$ cat config.mk
export PLATFORM = asap7
export DESIGN_NAME = data_mem_controller
export DESIGN_NICKNAME = d
export VERILOG_FILES = /design/src/rtl/data_mem_controller.sv
export SDC_FILE = /design/constraint.sdc
export NUM_CORES = 1
export LEC_CHECK = 0
export BUFFER_PORTS_ARGS = -buffer_cell BUFx2_ASAP7_75t_R
export CORE_MARGIN = 2
export CORE_UTILIZATION = 51
export CORNER = TC
export DETAILED_ROUTE_END_ITERATION = 8
export HOLD_SLACK_MARGIN = 2.0
export PLACE_DENSITY_LB_ADDON = 0.05
export SLEW_MARGIN = 20
export SYNTH_ARGS = -nofsm -noshare
export SYNTH_HDL_FRONTEND = slang
export SYNTH_SLANG_ARGS = --single-unit
$ cat constraint.sdc
# times in ps, capacitances in fF
create_clock -name clk -period 470 [get_ports clk]
set_clock_uncertainty 5 [all_clocks]
set_input_delay 94 -clock clk [delete_from_list [all_inputs] [get_ports clk]]
set_output_delay 94 -clock clk [all_outputs]
set_load 5 [all_outputs]
$ cat src/rtl/data_mem_controller.sv
// Round-robin responder between NUM_CONSUMERS valid/ready requesters and NUM_CHANNELS memory channels.
// Define DMC_WRITE_EN for the read/write path; the default build is read-only (program memory).
module data_mem_controller #(
    parameter int ADDR_BITS     = 8,
    parameter int DATA_BITS     = 8,
    parameter int NUM_CONSUMERS = 4,
    parameter int NUM_CHANNELS  = 1
) (
    input  logic                     clk,
    input  logic                     reset,
    input  logic [NUM_CONSUMERS-1:0] consumer_read_valid,
    input  logic [ADDR_BITS-1:0]     consumer_read_address [NUM_CONSUMERS],
    output logic [NUM_CONSUMERS-1:0] consumer_read_ready,
    output logic [DATA_BITS-1:0]     consumer_read_data [NUM_CONSUMERS],
    input  logic [NUM_CONSUMERS-1:0] consumer_write_valid,
    input  logic [ADDR_BITS-1:0]     consumer_write_address [NUM_CONSUMERS],
    input  logic [DATA_BITS-1:0]     consumer_write_data [NUM_CONSUMERS],
    output logic [NUM_CONSUMERS-1:0] consumer_write_ready,
    output logic [NUM_CHANNELS-1:0]  mem_read_valid,
    output logic [ADDR_BITS-1:0]     mem_read_address [NUM_CHANNELS],
    input  logic [NUM_CHANNELS-1:0]  mem_read_ready,
    input  logic [DATA_BITS-1:0]     mem_read_data [NUM_CHANNELS],
    output logic [NUM_CHANNELS-1:0]  mem_write_valid,
    output logic [ADDR_BITS-1:0]     mem_write_address [NUM_CHANNELS],
    output logic [DATA_BITS-1:0]     mem_write_data [NUM_CHANNELS],
    input  logic [NUM_CHANNELS-1:0]  mem_write_ready
);

    localparam int                PTR_BITS   = (NUM_CONSUMERS > 1) ? $clog2(NUM_CONSUMERS) : 1;
    localparam logic [PTR_BITS:0] NUM_CONS_W = NUM_CONSUMERS[PTR_BITS:0];
    localparam logic [PTR_BITS:0] PTR_ONE    = {{PTR_BITS{1'b0}}, 1'b1};

`ifdef DMC_WRITE_EN
    typedef enum logic [2:0] {
        S_IDLE        = 3'd0,
        S_READ_WAIT   = 3'd1,
        S_WRITE_WAIT  = 3'd2,
        S_READ_RELAY  = 3'd3,
        S_WRITE_RELAY = 3'd4
    } state_t;
`else
    typedef enum logic [2:0] {
        S_IDLE       = 3'd0,
        S_READ_WAIT  = 3'd1,
        S_READ_RELAY = 3'd3
    } state_t;
`endif

    state_t                  state_q [NUM_CHANNELS];
    state_t                  state_d [NUM_CHANNELS];
    logic [PTR_BITS-1:0]     owner_q [NUM_CHANNELS];
    logic [PTR_BITS-1:0]     owner_d [NUM_CHANNELS];
    logic [NUM_CONSUMERS-1:0] claimed_q, claimed_d;
    logic [PTR_BITS-1:0]     rr_ptr_q, rr_ptr_d;
    logic [NUM_CONSUMERS-1:0] req_s;

    logic [NUM_CHANNELS-1:0]  mem_read_valid_q, mem_read_valid_d;
    logic [ADDR_BITS-1:0]     mem_read_address_q [NUM_CHANNELS];
    logic [ADDR_BITS-1:0]     mem_read_address_d [NUM_CHANNELS];
    logic [NUM_CONSUMERS-1:0] consumer_read_ready_q, consumer_read_ready_d;
    logic [DATA_BITS-1:0]     consumer_read_data_q [NUM_CONSUMERS];
    logic [DATA_BITS-1:0]     consumer_read_data_d [NUM_CONSUMERS];

`ifdef DMC_WRITE_EN
    logic [NUM_CHANNELS-1:0]  mem_write_valid_q, mem_write_valid_d;
    logic [ADDR_BITS-1:0]     mem_write_address_q [NUM_CHANNELS];
    logic [ADDR_BITS-1:0]     mem_write_address_d [NUM_CHANNELS];
    logic [DATA_BITS-1:0]     mem_write_data_q [NUM_CHANNELS];
    logic [DATA_BITS-1:0]     mem_write_data_d [NUM_CHANNELS];
    logic [NUM_CONSUMERS-1:0] consumer_write_ready_q, consumer_write_ready_d;

    assign req_s = consumer_read_valid | consumer_write_valid;
`else
    logic unused_write_s;

    assign req_s = consumer_read_valid;

    // Write-side inputs have no function in the read-only build.
    always_comb begin
        unused_write_s = ^{consumer_write_valid, mem_write_ready};
        for (int i = 0; i < NUM_CONSUMERS; i++) begin
            unused_write_s = unused_write_s ^ (^consumer_write_address[i]) ^ (^consumer_write_data[i]);
        end
    end
`endif

    // Arbitration and per-channel next-state / output computation.
    always_comb begin : next_state_comb
        logic [NUM_CONSUMERS-1:0] taken;
        logic                     found;
        logic                     hit;
        logic [PTR_BITS:0]        sum;
        logic [PTR_BITS:0]        wrap;
        logic [PTR_BITS:0]        nxt;
        logic [PTR_BITS-1:0]      cur;
        logic [PTR_BITS-1:0]      pick;

        state_d               = state_q;
        owner_d               = owner_q;
        claimed_d             = claimed_q;
        rr_ptr_d              = rr_ptr_q;
        mem_read_valid_d      = mem_read_valid_q;
        mem_read_address_d    = mem_read_address_q;
        consumer_read_ready_d = consumer_read_ready_q;
        consumer_read_data_d  = consumer_read_data_q;
`ifdef DMC_WRITE_EN
        mem_write_valid_d      = mem_write_valid_q;
        mem_write_address_d    = mem_write_address_q;
        mem_write_data_d       = mem_write_data_q;
        consumer_write_ready_d = consumer_write_ready_q;
`endif
        taken = {NUM_CONSUMERS{1'b0}};
        found = 1'b0;
        hit   = 1'b0;
        sum   = {(PTR_BITS+1){1'b0}};
        wrap  = {(PTR_BITS+1){1'b0}};
        nxt   = {(PTR_BITS+1){1'b0}};
        cur   = {PTR_BITS{1'b0}};
        pick  = {PTR_BITS{1'b0}};

        for (int ch = 0; ch < NUM_CHANNELS; ch++) begin
            case (state_q[ch])
                S_IDLE: begin
                    // Scan from rr_ptr with explicit wrap so non-power-of-two counts work.
                    found = 1'b0;
                    pick  = {PTR_BITS{1'b0}};
                    for (int k = 0; k < NUM_CONSUMERS; k++) begin
                        sum   = {1'b0, rr_ptr_q} + (PTR_BITS+1)'(k);
                        wrap  = sum - NUM_CONS_W;
                        cur   = (sum >= NUM_CONS_W) ? wrap[PTR_BITS-1:0] : sum[PTR_BITS-1:0];
                        hit   = ~found & ~claimed_q[cur] & ~taken[cur] & req_s[cur];
                        pick  = hit ? cur : pick;
                        found = found | hit;
                    end
                    if (found) begin
                        taken[pick]      = 1'b1;
                        claimed_d[pick]  = 1'b1;
                        owner_d[ch]      = pick;
                        nxt              = {1'b0, pick} + PTR_ONE;
                        rr_ptr_d         = (nxt >= NUM_CONS_W) ? {PTR_BITS{1'b0}} : nxt[PTR_BITS-1:0];
                        if (consumer_read_valid[pick]) begin
                            state_d[ch]            = S_READ_WAIT;
                            mem_read_valid_d[ch]   = 1'b1;
                            mem_read_address_d[ch] = consumer_read_address[pick];
                        end else begin
`ifdef DMC_WRITE_EN
                            state_d[ch]             = S_WRITE_WAIT;
                            mem_write_valid_d[ch]   = 1'b1;
                            mem_write_address_d[ch] = consumer_write_address[pick];
                            mem_write_data_d[ch]    = consumer_write_data[pick];
`else
                            state_d[ch] = S_IDLE;
`endif
                        end
                    end else begin
                        state_d[ch] = S_IDLE;
                    end
                end
                S_READ_WAIT: begin
                    if (mem_read_ready[ch]) begin
                        consumer_read_data_d[owner_q[ch]]  = mem_read_data[ch];
                        consumer_read_ready_d[owner_q[ch]] = 1'b1;
                        mem_read_valid_d[ch]               = 1'b0;
                        state_d[ch]                        = S_READ_RELAY;
                    end else begin
                        mem_read_valid_d[ch] = 1'b1;
                    end
                end
                S_READ_RELAY: begin
                    if (!consumer_read_valid[owner_q[ch]]) begin
                        consumer_read_ready_d[owner_q[ch]] = 1'b0;
                        claimed_d[owner_q[ch]]             = 1'b0;
                        state_d[ch]                        = S_IDLE;
                    end else begin
                        consumer_read_ready_d[owner_q[ch]] = 1'b1;
                    end
                end
`ifdef DMC_WRITE_EN
                S_WRITE_WAIT: begin
                    if (mem_write_ready[ch]) begin
                        consumer_write_ready_d[owner_q[ch]] = 1'b1;
                        mem_write_valid_d[ch]               = 1'b0;
                        state_d[ch]                         = S_WRITE_RELAY;
                    end else begin
                        mem_write_valid_d[ch] = 1'b1;
                    end
                end
                S_WRITE_RELAY: begin
                    if (!consumer_write_valid[owner_q[ch]]) begin
                        consumer_write_ready_d[owner_q[ch]] = 1'b0;
                        claimed_d[owner_q[ch]]              = 1'b0;
                        state_d[ch]                         = S_IDLE;
                    end else begin
                        consumer_write_ready_d[owner_q[ch]] = 1'b1;
                    end
                end
`endif
                default: begin
                    state_d[ch] = S_IDLE;
                end
            endcase
        end
    end

    // State and registered outputs; reset abandons any in-flight transaction.
    always_ff @(posedge clk or posedge reset) begin
        if (reset) begin
            for (int ch = 0; ch < NUM_CHANNELS; ch++) begin
                state_q[ch]            <= S_IDLE;
                owner_q[ch]            <= {PTR_BITS{1'b0}};
                mem_read_address_q[ch] <= {ADDR_BITS{1'b0}};
            end
            for (int i = 0; i < NUM_CONSUMERS; i++) begin
                consumer_read_data_q[i] <= {DATA_BITS{1'b0}};
            end
            claimed_q             <= {NUM_CONSUMERS{1'b0}};
            rr_ptr_q              <= {PTR_BITS{1'b0}};
            mem_read_valid_q      <= {NUM_CHANNELS{1'b0}};
            consumer_read_ready_q <= {NUM_CONSUMERS{1'b0}};
        end else begin
            state_q               <= state_d;
            owner_q               <= owner_d;
            claimed_q             <= claimed_d;
            rr_ptr_q              <= rr_ptr_d;
            mem_read_valid_q      <= mem_read_valid_d;
            mem_read_address_q    <= mem_read_address_d;
            consumer_read_ready_q <= consumer_read_ready_d;
            consumer_read_data_q  <= consumer_read_data_d;
        end
    end

    assign mem_read_valid      = mem_read_valid_q;
    assign mem_read_address    = mem_read_address_q;
    assign consumer_read_ready = consumer_read_ready_q;
    assign consumer_read_data  = consumer_read_data_q;

`ifdef DMC_WRITE_EN
    // Write-path registers.
    always_ff @(posedge clk or posedge reset) begin
        if (reset) begin
            for (int ch = 0; ch < NUM_CHANNELS; ch++) begin
                mem_write_address_q[ch] <= {ADDR_BITS{1'b0}};
                mem_write_data_q[ch]    <= {DATA_BITS{1'b0}};
            end
            mem_write_valid_q      <= {NUM_CHANNELS{1'b0}};
            consumer_write_ready_q <= {NUM_CONSUMERS{1'b0}};
        end else begin
            mem_write_valid_q      <= mem_write_valid_d;
            mem_write_address_q    <= mem_write_address_d;
            mem_write_data_q       <= mem_write_data_d;
            consumer_write_ready_q <= consumer_write_ready_d;
        end
    end

    assign mem_write_valid      = mem_write_valid_q;
    assign mem_write_address    = mem_write_address_q;
    assign mem_write_data       = mem_write_data_q;
    assign consumer_write_ready = consumer_write_ready_q;
`else
    assign mem_write_valid      = {NUM_CHANNELS{1'b0}};
    assign mem_write_address    = '{default: {ADDR_BITS{1'b0}}};
    assign mem_write_data       = '{default: {DATA_BITS{1'b0}}};
    assign consumer_write_ready = {NUM_CONSUMERS{1'b0}};
`endif

endmodule
; ---- Word level (Yosys, flattened, before mapping)
; Cells that the tools add are included.
[op_classes]
addsub = 8
order_cmp = 16
n_eq_ne = 6
n_bitwise = 32
reduce_logical = 14
mux = 62
[op_table]
columns = operator, n
row1 = $bwmux 32, 1
row2 = $bmux 1 s2, 14
row3 = $mux 8, 3
row4 = $mux 1, 20
row5 = $ge 3x3->1 const B, 6
row6 = $lt 2x3->1 const B, 6
row7 = $mux 2, 9
row8 = $bmux 8 s2, 1
row9 = $demux 8 s2, 1
row10 = $mux 4, 4
row11 = $pmux 4 s2, 2
row12 = $and 1x1->1, 11
row13 = $not 1->1, 11
row14 = $mux 3, 3
row15 = $pmux 3 s3, 1
row16 = $reduce_and 3->1, 3
row17 = $and 4x4->4, 2
row18 = $ne 2x2->1 const B, 4
row19 = $or 4x4->4, 2
row20 = $reduce_and 2->1, 4
row21 = $sub 2x1->2 const B, 4
row22 = $add 2x1->3 const B, 2
row23 = $add 2x2->3 const B, 2
row24 = $not 2->3, 2
row25 = 12 further kinds, 20
[totals]
ff_bits = 56
inputBits = 116
elab_cells = 149

; ---- Logic depth before layout (Yosys ltp)
; Gate-level depths: netlist of run 1.
[depth]
ltp_word = 29
ltp_mapped = 9
depth_no_buf = 6

; ---- Worst setup path after synthesis of run 1
; Ideal clock, no wire load.
[synth_timing]
path_type = input-to-reg
start = input port consumer_read_valid[3]
end = register mem_read_address_q, in the netlist mem_read_address[7]
stages = 7
required_ps = 446.1
path_slack_ps = 164.3
t_arrival_ps = 281.8
cell_sequence = NAND2x1 AO221x1 OR3x1 BUFx6f NAND2x2 OA222x2 OA21x2
[synth_between]
elab_chain_cells = 22
[synth_lines]
columns = item, line
row1 = start: declaration, 11  ; input logic [NUM_CONSUMERS-1:0] consumer_read_valid,
row2 = $bmux 1 s2, 131  ; hit = ~found & ~claimed_q[cur] & ~taken[cur] & req_s[cur];
row3 = $mux 1 (implied by the code), 131
row4 = $and 1x1->1, 131
row5 = $not 1->1, 131
row6 = $and 1x1->1 (3 in series), 131
row7 = $or 1x1->1, 133  ; found = found | hit;
row8 = $not 1->1, 131
row9 = $and 1x1->1 (3 in series), 131
row10 = $or 1x1->1, 133
row11 = $not 1->1, 131
row12 = $and 1x1->1 (3 in series), 131
row13 = $mux 2, 132  ; pick = hit ? cur : pick;
row14 = $not 2->3 (implied by the code), 144  ; mem_read_address_d[ch] = consumer_read_address[pick];
row15 = $bmux 8 s2, 144
row16 = $mux 8 (implied by the code) (2 in series), 144
row17 = end signal: indexed assignment, 211  ; mem_read_address_q[ch] <= {ADDR_BITS{1'b0}};
row18 = end signal: assignment, 226  ; mem_read_address_q <= mem_read_address_d;
row19 = end: declaration, 58  ; logic [ADDR_BITS-1:0] mem_read_address_q [NUM_CHANNELS];
; Several ways; a longest one is shown, not always the timed one. The select of a mux whose other input is x is not followed.
; A chain may end at the register's enable or synchronous reset.

; ---- Worst setup path in the final report of run 1
[layout_timing]
start = register rr_ptr_q[1]
end = register mem_read_address_q, in the netlist mem_read_address[2]
[layout_between]
elab_chain_cells = 26
[layout_lines]
columns = item, line
row1 = start: declaration, 54  ; logic [PTR_BITS-1:0] rr_ptr_q, rr_ptr_d;
row2 = start signal: assignment, 217  ; rr_ptr_q <= {PTR_BITS{1'b0}};
row3 = start signal: assignment, 224  ; rr_ptr_q <= rr_ptr_d;
row4 = "parallel branches: the longest is 26 deep, another holds $add 2x1->3", --
; Several ways; the timed one is not identified. The select of a mux whose other input is x is not followed.

==> results of run 1 <==
cell families after synthesis:
logic type / after synthesis / synth area share, %
buf+inv: 94 / 12.3
flops: 55 / 46.5
compound gates: 99 / 23.5
simple gates: 82 / 17.5
other cells: 2 / 0.195
report_power, final:
part	leakage, nW	internal [mW]	total, mW	switching (mW)
Sequential	10.4	0.233	0.280	0.0476
Combinational	25.2	0.198	0.458	0.260
Clock	0.486	0.0140	0.0556	0.0416
per-stage QoR:
| stage | util (%) | worst slack (ps) |
|---|---|---|
| 4_1_cts | 63.8 | 113 |
| 6_report | 64.6 | 113 |
| 5_1_grt | 64.6 | 103 |
| 3_3_place_gp | 63.2 | 87.8 |
| 3_5_place_dp | 63.2 | 88.2 |
| 2_1_floorplan | - | 164 |
routing by layer:
layer / routed length, µm / vias to the layer above
M7: 0 / -
M6: 0 / 0
M5: 71 / 0
M4: 100 / 75
M3: 483 / 215
M2: 375 / 1753
M1: - / 1290
flip-flops by register name, summed over array words and instances (netlist names):
| register | count |
|---|---|
| consumer_read_ready | 4 |
| state_q | 2 |
| mem_read_valid | 1 |
| owner_q | 2 |
| mem_read_address | 8 |
| claimed_q | 4 |
| consumer_read_data | 32 |
| rr_ptr_q | 2 |
cell usage in the layout, fill, tap and decap left out, types with 2 or more instances in the layout:
cell type    instances
NAND2x1             34
OAI21x1              3
BUFx2               97
NAND2x2              2
OA21x2              47
OR2x2                2
TIEHIx1             55
DFFASRHQNx1         55
AOI21x1              3
AND5x1               8
BUFx3                2
INVx1               57
TIELOx1             21
OR3x1                8
BUFx16f              2
AND3x1               6
AND2x2               8
AO21x1              31
AOI22x1              2
OA222x2              8
OR4x1                2
OA211x2              2
AND4x1               2
NOR2x1               4
final cells by class:
| cell class | instances | area share, % |
|---|---|---|
| sequential | 55 | 37.9 |
| multi-input combinational | 181 | 33.4 |
| timing repair buffer | 95 | 13.5 |
| tie | 76 | 6.04 |
| inverter | 58 | 4.64 |
| tap | 68 | 3.60 |
| clock buffer | 6 | 0.795 |
| clock inverter | 1 | 0.132 |
worst max-delay path by stage:
stage / startpoint / to / slack (ps) / depth (start not counted)
2_1_floorplan: consumer_read_valid[3] / mem_read_address[7]$_DFFE_PP0P_ / 164 / 7
3_3_place_gp: consumer_read_valid[0] / mem_read_address[3]$_DFFE_PP0P_ / 88 / 7
3_5_place_dp: consumer_read_valid[0] / mem_read_address[2]$_DFFE_PP0P_ / 88 / 7
4_1_cts: rr_ptr_q[1]$_DFFE_PP0P_ / mem_read_address[2]$_DFFE_PP0P_ / 113 / 6
5_1_grt: rr_ptr_q[1]$_DFFE_PP0P_ / mem_read_address[2]$_DFFE_PP0P_ / 103 / 6
6_report: rr_ptr_q[1]$_DFFE_PP0P_ / mem_read_address[2]$_DFFE_PP0P_ / 113 / 6
cells in the mapped netlist, types with 2 or more instances:
library cell / instances / area, µm²
OAI21x1: 3 / 0.350
AND3x1: 6 / 0.525
OA222x2: 8 / 1.40
OA21x2: 47 / 4.80
OR3x1: 8 / 0.700
OR2x2: 2 / 0.175
AND2x2: 8 / 0.700
BUFx3: 3 / 0.262
NAND2x1: 34 / 2.97
AO21x1: 31 / 2.71
BUFx2: 30 / 2.19
NAND2x2: 2 / 0.292
AOI21x1: 3 / 0.350
OR4x1: 2 / 0.204
AND5x1: 8 / 0.933
DFFASRHQNx1: 55 / 20.8
INVx1: 58 / 2.54
NOR2x1: 4 / 0.350
AOI22x1: 2 / 0.292
AND4x1: 2 / 0.204
OA211x2: 2 / 0.233
==> summary.md, run 1 <==
| Metric | Value |
|---|---|
| Outcome | finished clean |
| Peak supply drop | 3850 µV |
| Post-route DRC violation count | 0 |
| Layout area overhead | 22.8% |
| Area of the multi-input gates | 18.4 µm² |
| Placed cells | 531 |
| Max Root-Sink Buffers | 2 |
| Sequential fraction of the synthesis area | 46.5% |
| DIE HEIGHT | 13.4 µm |
| Largest net degree at the start of global routing | 56 |
| Register area | between 20 and 25 µm² |
| CTS hold repair buffers | 0 |
| M2 Use GR | about 14% |
| Congestion Overflow GR | 0 |
| Hold Fails Final Rpt | 0 |
| Crit path max fanout | 10 |
| Arrival time of the worst setup path | 395 ps |
| R2R Path Start | rr_ptr_q[1]$_DFFE_PP0P_ |
| MaxCap Viol Count | 0 |
| Asr flop ratio synth | between 90% and 100% |
| ANT cells | 0 |
| Detail Route Antenna Nets | 0 |
| Crit path cell chain | AND4x1 > AO221x1 > OR3x1 > NAND2x2 > OA222x2 > OA21x2 |
| Final WL | just over 1000 µm |
| IO Count | 182 |
| Placement Cell Area | 53.9 µm² |
| Mapped cell area | 44.8 µm² |
| Clock tree sinks | 55 |
| Max_slew headroom | 47.1% |
| R2R Setup Slk | 113 ps |
| Final cell count without fillers | 540 |
| H-tree Lvls | 2 |
| Vias in the first global route | between 3k and 4k |
| Core Area | 85.3 µm² |
| TritonCTS Buffers | 5 |
| Total GRT Usage | 6.84% |
| CTS tree | built |
| First-pass GRT wire length | 1610 µm |
| Min Tclk post-route | 357 ps |
| CP Capture Type | flip-flop |
| P_leak | 36.1 nW |
| Max Clock Freq | between 2 and 3 GHz |
| Layout cell share with drive strength beyond 1 | 37.1% |
| Top_reg_cell synth | DFFASRHQNx1 |
| Unrepaired setup endpoints after global routing | false |
| # port buffers | 91 |
| Die area | 179 µm² |
| Max stage delay cell, worst path | DFFASRHQNx1 |
| Most Crowded Layer GR | M2 |
| Worst-Skew Late Latency | 58 ps |
| Startpoint type of the worst setup path | flip-flop |
| Post-CTS setup buffers | 0 |
| Post-synth cell types | 35 |
| Worst slew pin tran | 169 ps |
| Crit path buf inv count | 0 |
| GPL Wtd Cong | 0.566 |
| DPL Wire Length | 820 µm |
| Root Buffer Master | BUFx2 |
| Number of iterations in the first detailed-routing pass | 4 |
| Power Density | 14400 nW/µm² |
| Avg Cell Area, Syn | 0.135 µm² |
| Via density | 6.17 |
| Iter 0 DRT Violations | a little over 100 |
| Crit Path Category | reg -> reg |
| Grt M3 use | 13.4% |
| Final nets | around 590 |
| Top delay family on crit path | simple AND/OR/NAND/NOR gates |
| Min-Delay Path Class | in -> async |
| Total power | ~0.8 mW |
| Routed wire per std cell | 1.91 µm |
| Number of synthesis warnings | 1 |
| CP required | 507 ps |
| Via count | 3333 |
| Reg2Reg Depth | 6 |
| Reg clk slew, reported paths | 47 ps |
| Finished Cell Area | 55.0 µm² |
| DIE WIDTH | 13.4 µm |
| Crit Reg-Reg Endpoint | mem_read_address[2]$_DFFE_PP0P_ |
| Row cnt | 34 |
| PostCTS Resize Cnt | 0 |
| Starting density of the core | 52.6% |
| Final setup violation count | 0 |
| Max-slew violations | 0 |
| Post-Syn Instances | 332 |
| Synth Register Bits | 55 |
| Final worst-path cycle share | 76.0% |
| Setup_tns | 0 ps |
| Max incr delay on CP | 91 ps |
| Worst hold slack | ~28 ps |
| Routing usage on M4 | about 2.9% |
| Number of fill cells | 520 |
No activity file was read; power rests on OpenSTA's default activity.
==> run 2, diff against run 1 <==
ABC_AREA = 1   (was default)
CORE_UTILIZATION = 45   (was 51)
clock period = 294 ps   (was 470 ps; I/O delays follow)
==> summary.md, run 2 <==
| Metric | Value |
|---|---|
| Worst slew pin tran | 115 ps (-54.0 ps) |
| Congestion Overflow GR | 0 (unchanged) |
| Number of iterations in the first detailed-routing pass | 2 (-2) |
| Crit Path Category | reg -> reg |
| Arrival time of the worst setup path | 382 ps (-13 ps) |
| Commonest non-fill, non-tap cell in the layout | BUFx2 |
| Final setup violation count | 18 (+18) |
| Unrepaired setup endpoints after global routing | true |
| Max-slew violations | 0 (unchanged) |
| Comb power frac | 40.9% (-17 points) |
| Final setup margin | -50.7 ps (-164 ps) |
| ANT cells | 0 (unchanged) |
| Post-Syn Instances | 401 (+21%) |
| Crit path cell chain | BUFx6f > XNOR2x1 > BUFx3 > AND3x1 > AOI21x1 > OAI21x1 > BUFx6f > AND4x1 > NOR2x1 > AOI21x1 |
| Via density | 5.70 (-7.7%) |
| Final WL | 1140 µm (+11%) |
| Sequential power share | 40.8% (+5.5 points) |
| Sequential fraction of the synthesis area | 40.1% (-6.5 points) |
| Iter 0 DRT Violations | 59 (-43%) |
| CTS tree | built |
| Startpoint type of the worst setup path | flip-flop |
| # port buffers | 91 (unchanged) |
| Total GRT Usage | 6.44% (-0.41 points) |
| Mapped cell area | 52.1 µm² (+16%) |
| Post-route DRC violation count | 0 (unchanged) |
| Asr flop ratio synth | 100% (unchanged) |
| Placement Cell Area | 64.7 µm² (+20%) |
| Top_reg_cell synth | DFFASRHQNx1 |
| Hold Fails Final Rpt | 0 (unchanged) |
| Layout area overhead | 28.3% |
| Setup_tns | -751 ps (-751 ps) |
| H-tree Lvls | 2 (unchanged) |
| Max Clock Freq | 2.90 GHz (+3.6%) |
| Max_slew headroom | 64.0% (+17 points) |
| Final core area utilization | 59.3% (-5.2 points) |
| CP Capture Type | flip-flop |
| IO Count | 182 (unchanged) |
| Largest net degree at the start of global routing | 56 (unchanged) |
| First-pass GRT wire length | 1840 µm (+14%) |
| DIE HEIGHT | 14.8 µm (+10%) |
| Commonest non-fill, non-tap cells in the layout | BUFx2 (91), INVx1 (70), DFFASRHQNx1 (55), TIEHIx1 (55), NOR2x1 (50) |
| Min Tclk post-route | 345 ps (-12.5 ps) |
| Number of fill cells | 667 (+28%) |
| Vias in the first global route | 3645 (+18%) |
| Layout cell share with drive strength beyond 1 | 31.6% (-5.5 points) |
| Max Root-Sink Buffers | 2 (unchanged) |
| Outcome | complete, but fails checks |
| Min-Delay Path Class | in -> reg |
| DIE WIDTH | 14.8 µm (+10%) |
| Routed wire per std cell | 1.72 µm (-9.6%) |
| GPL Wtd Cong | 0.525 (-7.2%) |
| Starting density of the core | 46.2% (-6.3 points) |
| Clk network pwr share | 18.3% (+11 points) |
| Synth area leaders | DFFASRHQNx1 (40%), NOR2x1 (8.6%), AOI21x1 (8.1%) |
| Die area | 218 µm² (+22%) |
| DPL Wire Length | 915 µm (+12%) |
| Max incr delay on CP | 71 ps (-20 ps) |
| Post-synth cell types | 34 (-2.9%) |
| Switching share of power | 38.5% (-5.5 points) |
| Total power | 0.668 mW (-16%) |
| CP required | 331 ps (-176 ps) |
| Clock tree sinks | 55 (unchanged) |
| Via count | 3779 (+13%) |
| Synth Register Bits | 55 (unchanged) |
| MaxCap Viol Count | 0 (unchanged) |
| Root Buffer Master | BUFx4 |
| Worst-Skew Late Latency | 59 ps (about the same) |
| Switching Power | 0.257 mW (-26%) |
| Most frequent cells after synthesis | INVx1 (71), DFFASRHQNx1 (55), NOR2x1 (51), AO21x1 (44), AOI21x1 (36) |
| Number of synthesis warnings | 1 (unchanged) |
| Max stage delay cell, worst path | DFFASRHQNx1 |
| Final worst-path cycle share | 117% (+41 points) |
| Finished Cell Area | 66.8 µm² (+21%) |
| Violated checks | negative setup slack |
| Row cnt | 39 (+15%) |
| Detail Route Antenna Nets | 0 (unchanged) |
| CTS hold repair buffers | 0 (unchanged) |
| Share of Yosys cell area claimed by the top area cell type | 40.1% (-6.5 points) |
| Final nets | 701 (+19%) |
| Core Area | 113 µm² (+32%) |
| Area leader, netlist | DFFASRHQNx1 |
| P_leak | 59.8 nW (+66%) |
| Avg Cell Area, Syn | 0.130 µm² (-3.8%) |
| Most common cell in the netlist | INVx1 |
| TritonCTS Buffers | 5 (unchanged) |
| Crit path max fanout | 8 (-2) |
| Power Density | 10000 nW/µm² (-31%) |
| Reg clk slew, reported paths | 29 ps (-18 ps) |
| Peak supply drop | 4840 µV (+26%) |
| Max reg flops | 32 (unchanged) |
| Internal power | 0.411 mW (-7.6%) |
| Worst hold slack | 13.4 ps (-15.1 ps) |
## run 2: cell type report
cell class,count,area (µm²),area share (%)
tap,78,2.27,3.41
multi-input combinational,232,24.5,36.7
tie,76,3.32,4.98
clock buffer,7,0.889,1.33
sequential,55,20.8,31.2
inverter,77,3.51,5.26
timing repair buffer,138,11.4,17.1
## run 2: path summary, 6_finish.rpt
check                                                      from                                  to  slack (ps)  cells after the start
worst max-delay path                    rr_ptr_q[0]$_DFFE_PP0P_     mem_read_address[5]$_DFFE_PP0P_         -51                     10
max in group asynchronous                                 reset  consumer_read_data[27]$_DFFE_PP0P_         226                      3
worst min-delay path                   consumer_read_address[1]     mem_read_address[1]$_DFFE_PP0P_          13                      3
min in group asynchronous                                 reset  consumer_read_data[24]$_DFFE_PP0P_          14                      3
worst max register to register          rr_ptr_q[0]$_DFFE_PP0P_     mem_read_address[5]$_DFFE_PP0P_         -51                     10
worst min register to register  mem_read_address[4]$_DFFE_PP0P_     mem_read_address[4]$_DFFE_PP0P_          65                      2
## run 2: logic make-up after synthesis
kind of cell	share of synthesized area, %
other	0.168
AND/OR/NAND/NOR	20.9
XOR/XNOR	0.980
buffers and inverters	12.9
AO/OA/AOI/OAI	25.0
flip-flops	40.1
## run 2: power by group through the flow
| stage | clock [mW] | combinational [mW] | sequential (mW) |
|---|---|---|---|
| floorplan | 0 | 0.199 | 0.279 |
| global placement | 0 | 0.272 | 0.279 |
| detailed placement | 0 | 0.274 | 0.279 |
| CTS | 0.125 | 0.275 | 0.273 |
| global route | 0.131 | 0.288 | 0.275 |
| finish | 0.123 | 0.273 | 0.273 |
## run 2: worst max-delay path, delay by kind of cell (launching register included)
family | cells | cell delay [ps]
buffers and inverters | 3 | 83
AND/OR/NAND/NOR | 3 | 74
flip-flops | 1 | 71
AO/OA/AOI/OAI | 3 | 63
XOR/XNOR | 1 | 26
## run 2: layer usage
layer  share of wire [%]  routed length [µm]  vias to the layer above  track usage, %
M7                     0                   0                        -               0
M6                     0                   0                        0               0
M5                   6.0                  69                        0            2.27
M4                   8.0                  91                       65            2.37
M3                    47                 542                      164            12.6
M2                    38                 438                     2022            14.2
M1                     -                   -                     1528               -
## run 2: stage by stage
step,std cells,setup WS (ps)
2_1_floorplan,475,-51.5
3_3_place_gp,646,-53.0
3_5_place_dp,646,-57.6
4_1_cts,657,-49.5
5_1_grt,663,-61.2
6_report,663,-50.7
## run 2: timing repair
item	4_1_cts	5_1_grt
gates cloned	1	0
setup buffers	3	7
setup endpoints to repair	18	18
hold endpoints to repair	0	0
gates resized for setup	6	3
pin swaps	10	5
==> run 3, diff against run 2 <==
CORE_UTILIZATION = 49   (was 45)
clock period = 355 ps   (was 294 ps; I/O delays follow)
==> summary.md, run 3 (synthesis results as in run 2) <==
| Metric | Value |
|---|---|
| Outcome | complete, but fails checks |
| Violated checks | negative setup slack |
| Number of iterations in the first detailed-routing pass | 4 (+2) |
| Max Clock Freq | 2.78 GHz (-4.3%) |
| P_leak | 55.7 nW (-6.9%) |
| Largest net degree at the start of global routing | 56 (unchanged) |
| Min Tclk post-route | 360 ps (+15.5 ps) |
| Congestion Overflow GR | 0 (unchanged) |
| Layout area overhead | 24.8% |
| # port buffers | 91 (unchanged) |
| GPL Wtd Cong | 0.528 (+0.63%) |
| Worst-Skew Late Latency | 61 ps (+2 ps) |
| DIE HEIGHT | 14.3 µm (-3.0%) |
| Vias in the first global route | 3488 (-4.3%) |
| Detail Route Antenna Nets | 0 (unchanged) |
| Layout cell share with drive strength beyond 1 | 29.2% (-2.4 points) |
| Starting density of the core | 51.1% (+4.8 points) |
| Min-Delay Path Class | in -> reg |
| Total GRT Usage | 6.57% (+0.14 points) |
| Total power | 0.522 mW (-22%) |
| Via density | 5.89 (+3.4%) |
| Commonest non-fill, non-tap cell in the layout | BUFx2 |
| Unrepaired setup endpoints after global routing | true |
| CP required | 397 ps (+66 ps) |
| Iter 0 DRT Violations | 54 (-8.5%) |
| Final WL | 1130 µm (-1.5%) |
| M4 wire length | 105 µm (+15%) |
| ANT cells | 0 (unchanged) |
| Final nets | 683 (-2.6%) |
| Post-route DRC violation count | 0 (unchanged) |
| DPL Wire Length | 900 µm (-1.7%) |
| Setup_tns | -15.6 ps (+735 ps) |
| First-pass GRT wire length | 1790 µm (-2.4%) |
| Max-slew violations | 0 (unchanged) |
| Crit Path Category | reg -> reg |
| Final worst-path cycle share | 101% (-16 points) |
| Row cnt | 37 (-5.1%) |
| Peak supply drop | 4340 µV (-10%) |
| Commonest non-fill, non-tap cells in the layout | BUFx2 (97), INVx1 (70), DFFASRHQNx1 (55), TIEHIx1 (55), NOR2x1 (51) |
| Via count | 3783 (+0.11%) |
| Final cell count without fillers | 642 (-3.2%) |
| Power Density | 8030 nW/µm² (-20%) |
| Routed wire per std cell | 1.75 µm (+1.7%) |
| Die area | 205 µm² (-6.0%) |
| Placed cells | 618 (-4.3%) |
| M3 wire length | 516 µm (-4.8%) |
| CP Capture Type | flip-flop |
| M2 Wirelength | 434 µm (-0.91%) |
| Final setup margin | -5.18 ps (+45.5 ps) |
| MaxCap Viol Count | 0 (unchanged) |
| Max Root-Sink Buffers | 2 (unchanged) |
| Startpoint type of the worst setup path | flip-flop |
| Crit path max fanout | 6 (-2) |
| Max_slew headroom | 74.2% (+10 points) |
| Clock tree sinks | 55 (unchanged) |
| Reg clk slew, reported paths | 51 ps (+22 ps) |
| CTS tree | built |
| Hold Fails Final Rpt | 0 (unchanged) |
| Max reg flops | 32 (unchanged) |
| Core Area | 102 µm² (-9.4%) |
| Root Buffer Master | BUFx2 |
| Final setup violation count | 8 (-10) |
| Worst slew pin tran | 82.7 ps (-32.6 ps) |
| Top routing layer in use | M5 |
| Arrival time of the worst setup path | 402 ps (+20 ps) |
| DIE WIDTH | 14.3 µm (-3.0%) |
| IO Count | 182 (unchanged) |
| H-tree Lvls | 2 (unchanged) |
| TritonCTS Buffers | 5 (unchanged) |
-- run 3: critical path: stages (launching register included) --
cell         delay [ps]
DFFASRHQNx1          78
INVx2                28
AOI21x1              23
OAI21x1              29
NAND2x2              18
NAND2x1              19
NOR2x1               22
AOI21x1              24
NAND2x2              20
NAND2x2              26
INVx2                12
OA21x2               27
NOR2x2                9
-- run 3: worst paths after layout --
check / startpoint / end / slack, ps / cells past startpoint
max: rr_ptr_q[0]$_DFFE_PP0P_ / claimed_q[2]$_DFFE_PP0P_ / -5 / 12
min: consumer_read_address[0] / mem_read_address[0]$_DFFE_PP0P_ / 17 / 3
max reg2reg: rr_ptr_q[0]$_DFFE_PP0P_ / claimed_q[2]$_DFFE_PP0P_ / -5 / 12
min reg2reg: mem_read_address[4]$_DFFE_PP0P_ / mem_read_address[4]$_DFFE_PP0P_ / 63 / 2
max in group asynchronous: reset / consumer_read_data[13]$_DFFE_PP0P_ / 232 / 5
min in group asynchronous: reset / mem_read_valid$_DFFE_PP0P_ / 20 / 3
-- run 3: stage by stage --
stage / area, µm² / hold slack, ps / setup slack (ps) / util, %
floorplan: 55.3 / 61.6 / 9.52 / -
global placement: 62.3 / 65.0 / -0.230 / 61.1
detailed placement: 62.3 / 65.1 / -2.30 / 61.1
CTS: 63.4 / 15.4 / -1.96 / 62.1
global route: 65.0 / 10.1 / -18.0 / 63.7
finish: 65.0 / 17.1 / -5.18 / 63.7
-- run 3: layout make-up --
class	count	area, µm²
multi-input cells	232	24.4
tie cells	76	3.32
fillers	648	37.0
flip-flops and latches	55	20.8
clock buffers	5	0.365
inverters	77	3.51
repair buffers	120	10.1
clock inverters	3	0.233
well taps	74	2.16
-- run 3: metal layers --
layer / vias up / global-route usage, %
M5: 0 / 2.85
M7: - / 0
M6: 0 / 0
M1: 1493 / -
M4: 66 / 2.71
M3: 208 / 12.1
M2: 2016 / 14.7
-- run 3: power breakdown --
part	internal, mW	leakage, nW	total [mW]	switching, mW
Clock	0.0184	0.597	0.0776	0.0592
Sequential	0.204	10.5	0.227	0.0225
Combinational	0.0834	44.6	0.217	0.134
Total	0.306	55.7	0.522	0.215
-- run 3: what timing repair did --
item	in CTS	in global routing
setup endpoints to repair	12	16
setup buffers	5	7
gates cloned	0	1
gates resized for setup	1	4
hold buffers	0	1
pin swaps	2	10
hold endpoints to repair	0	8
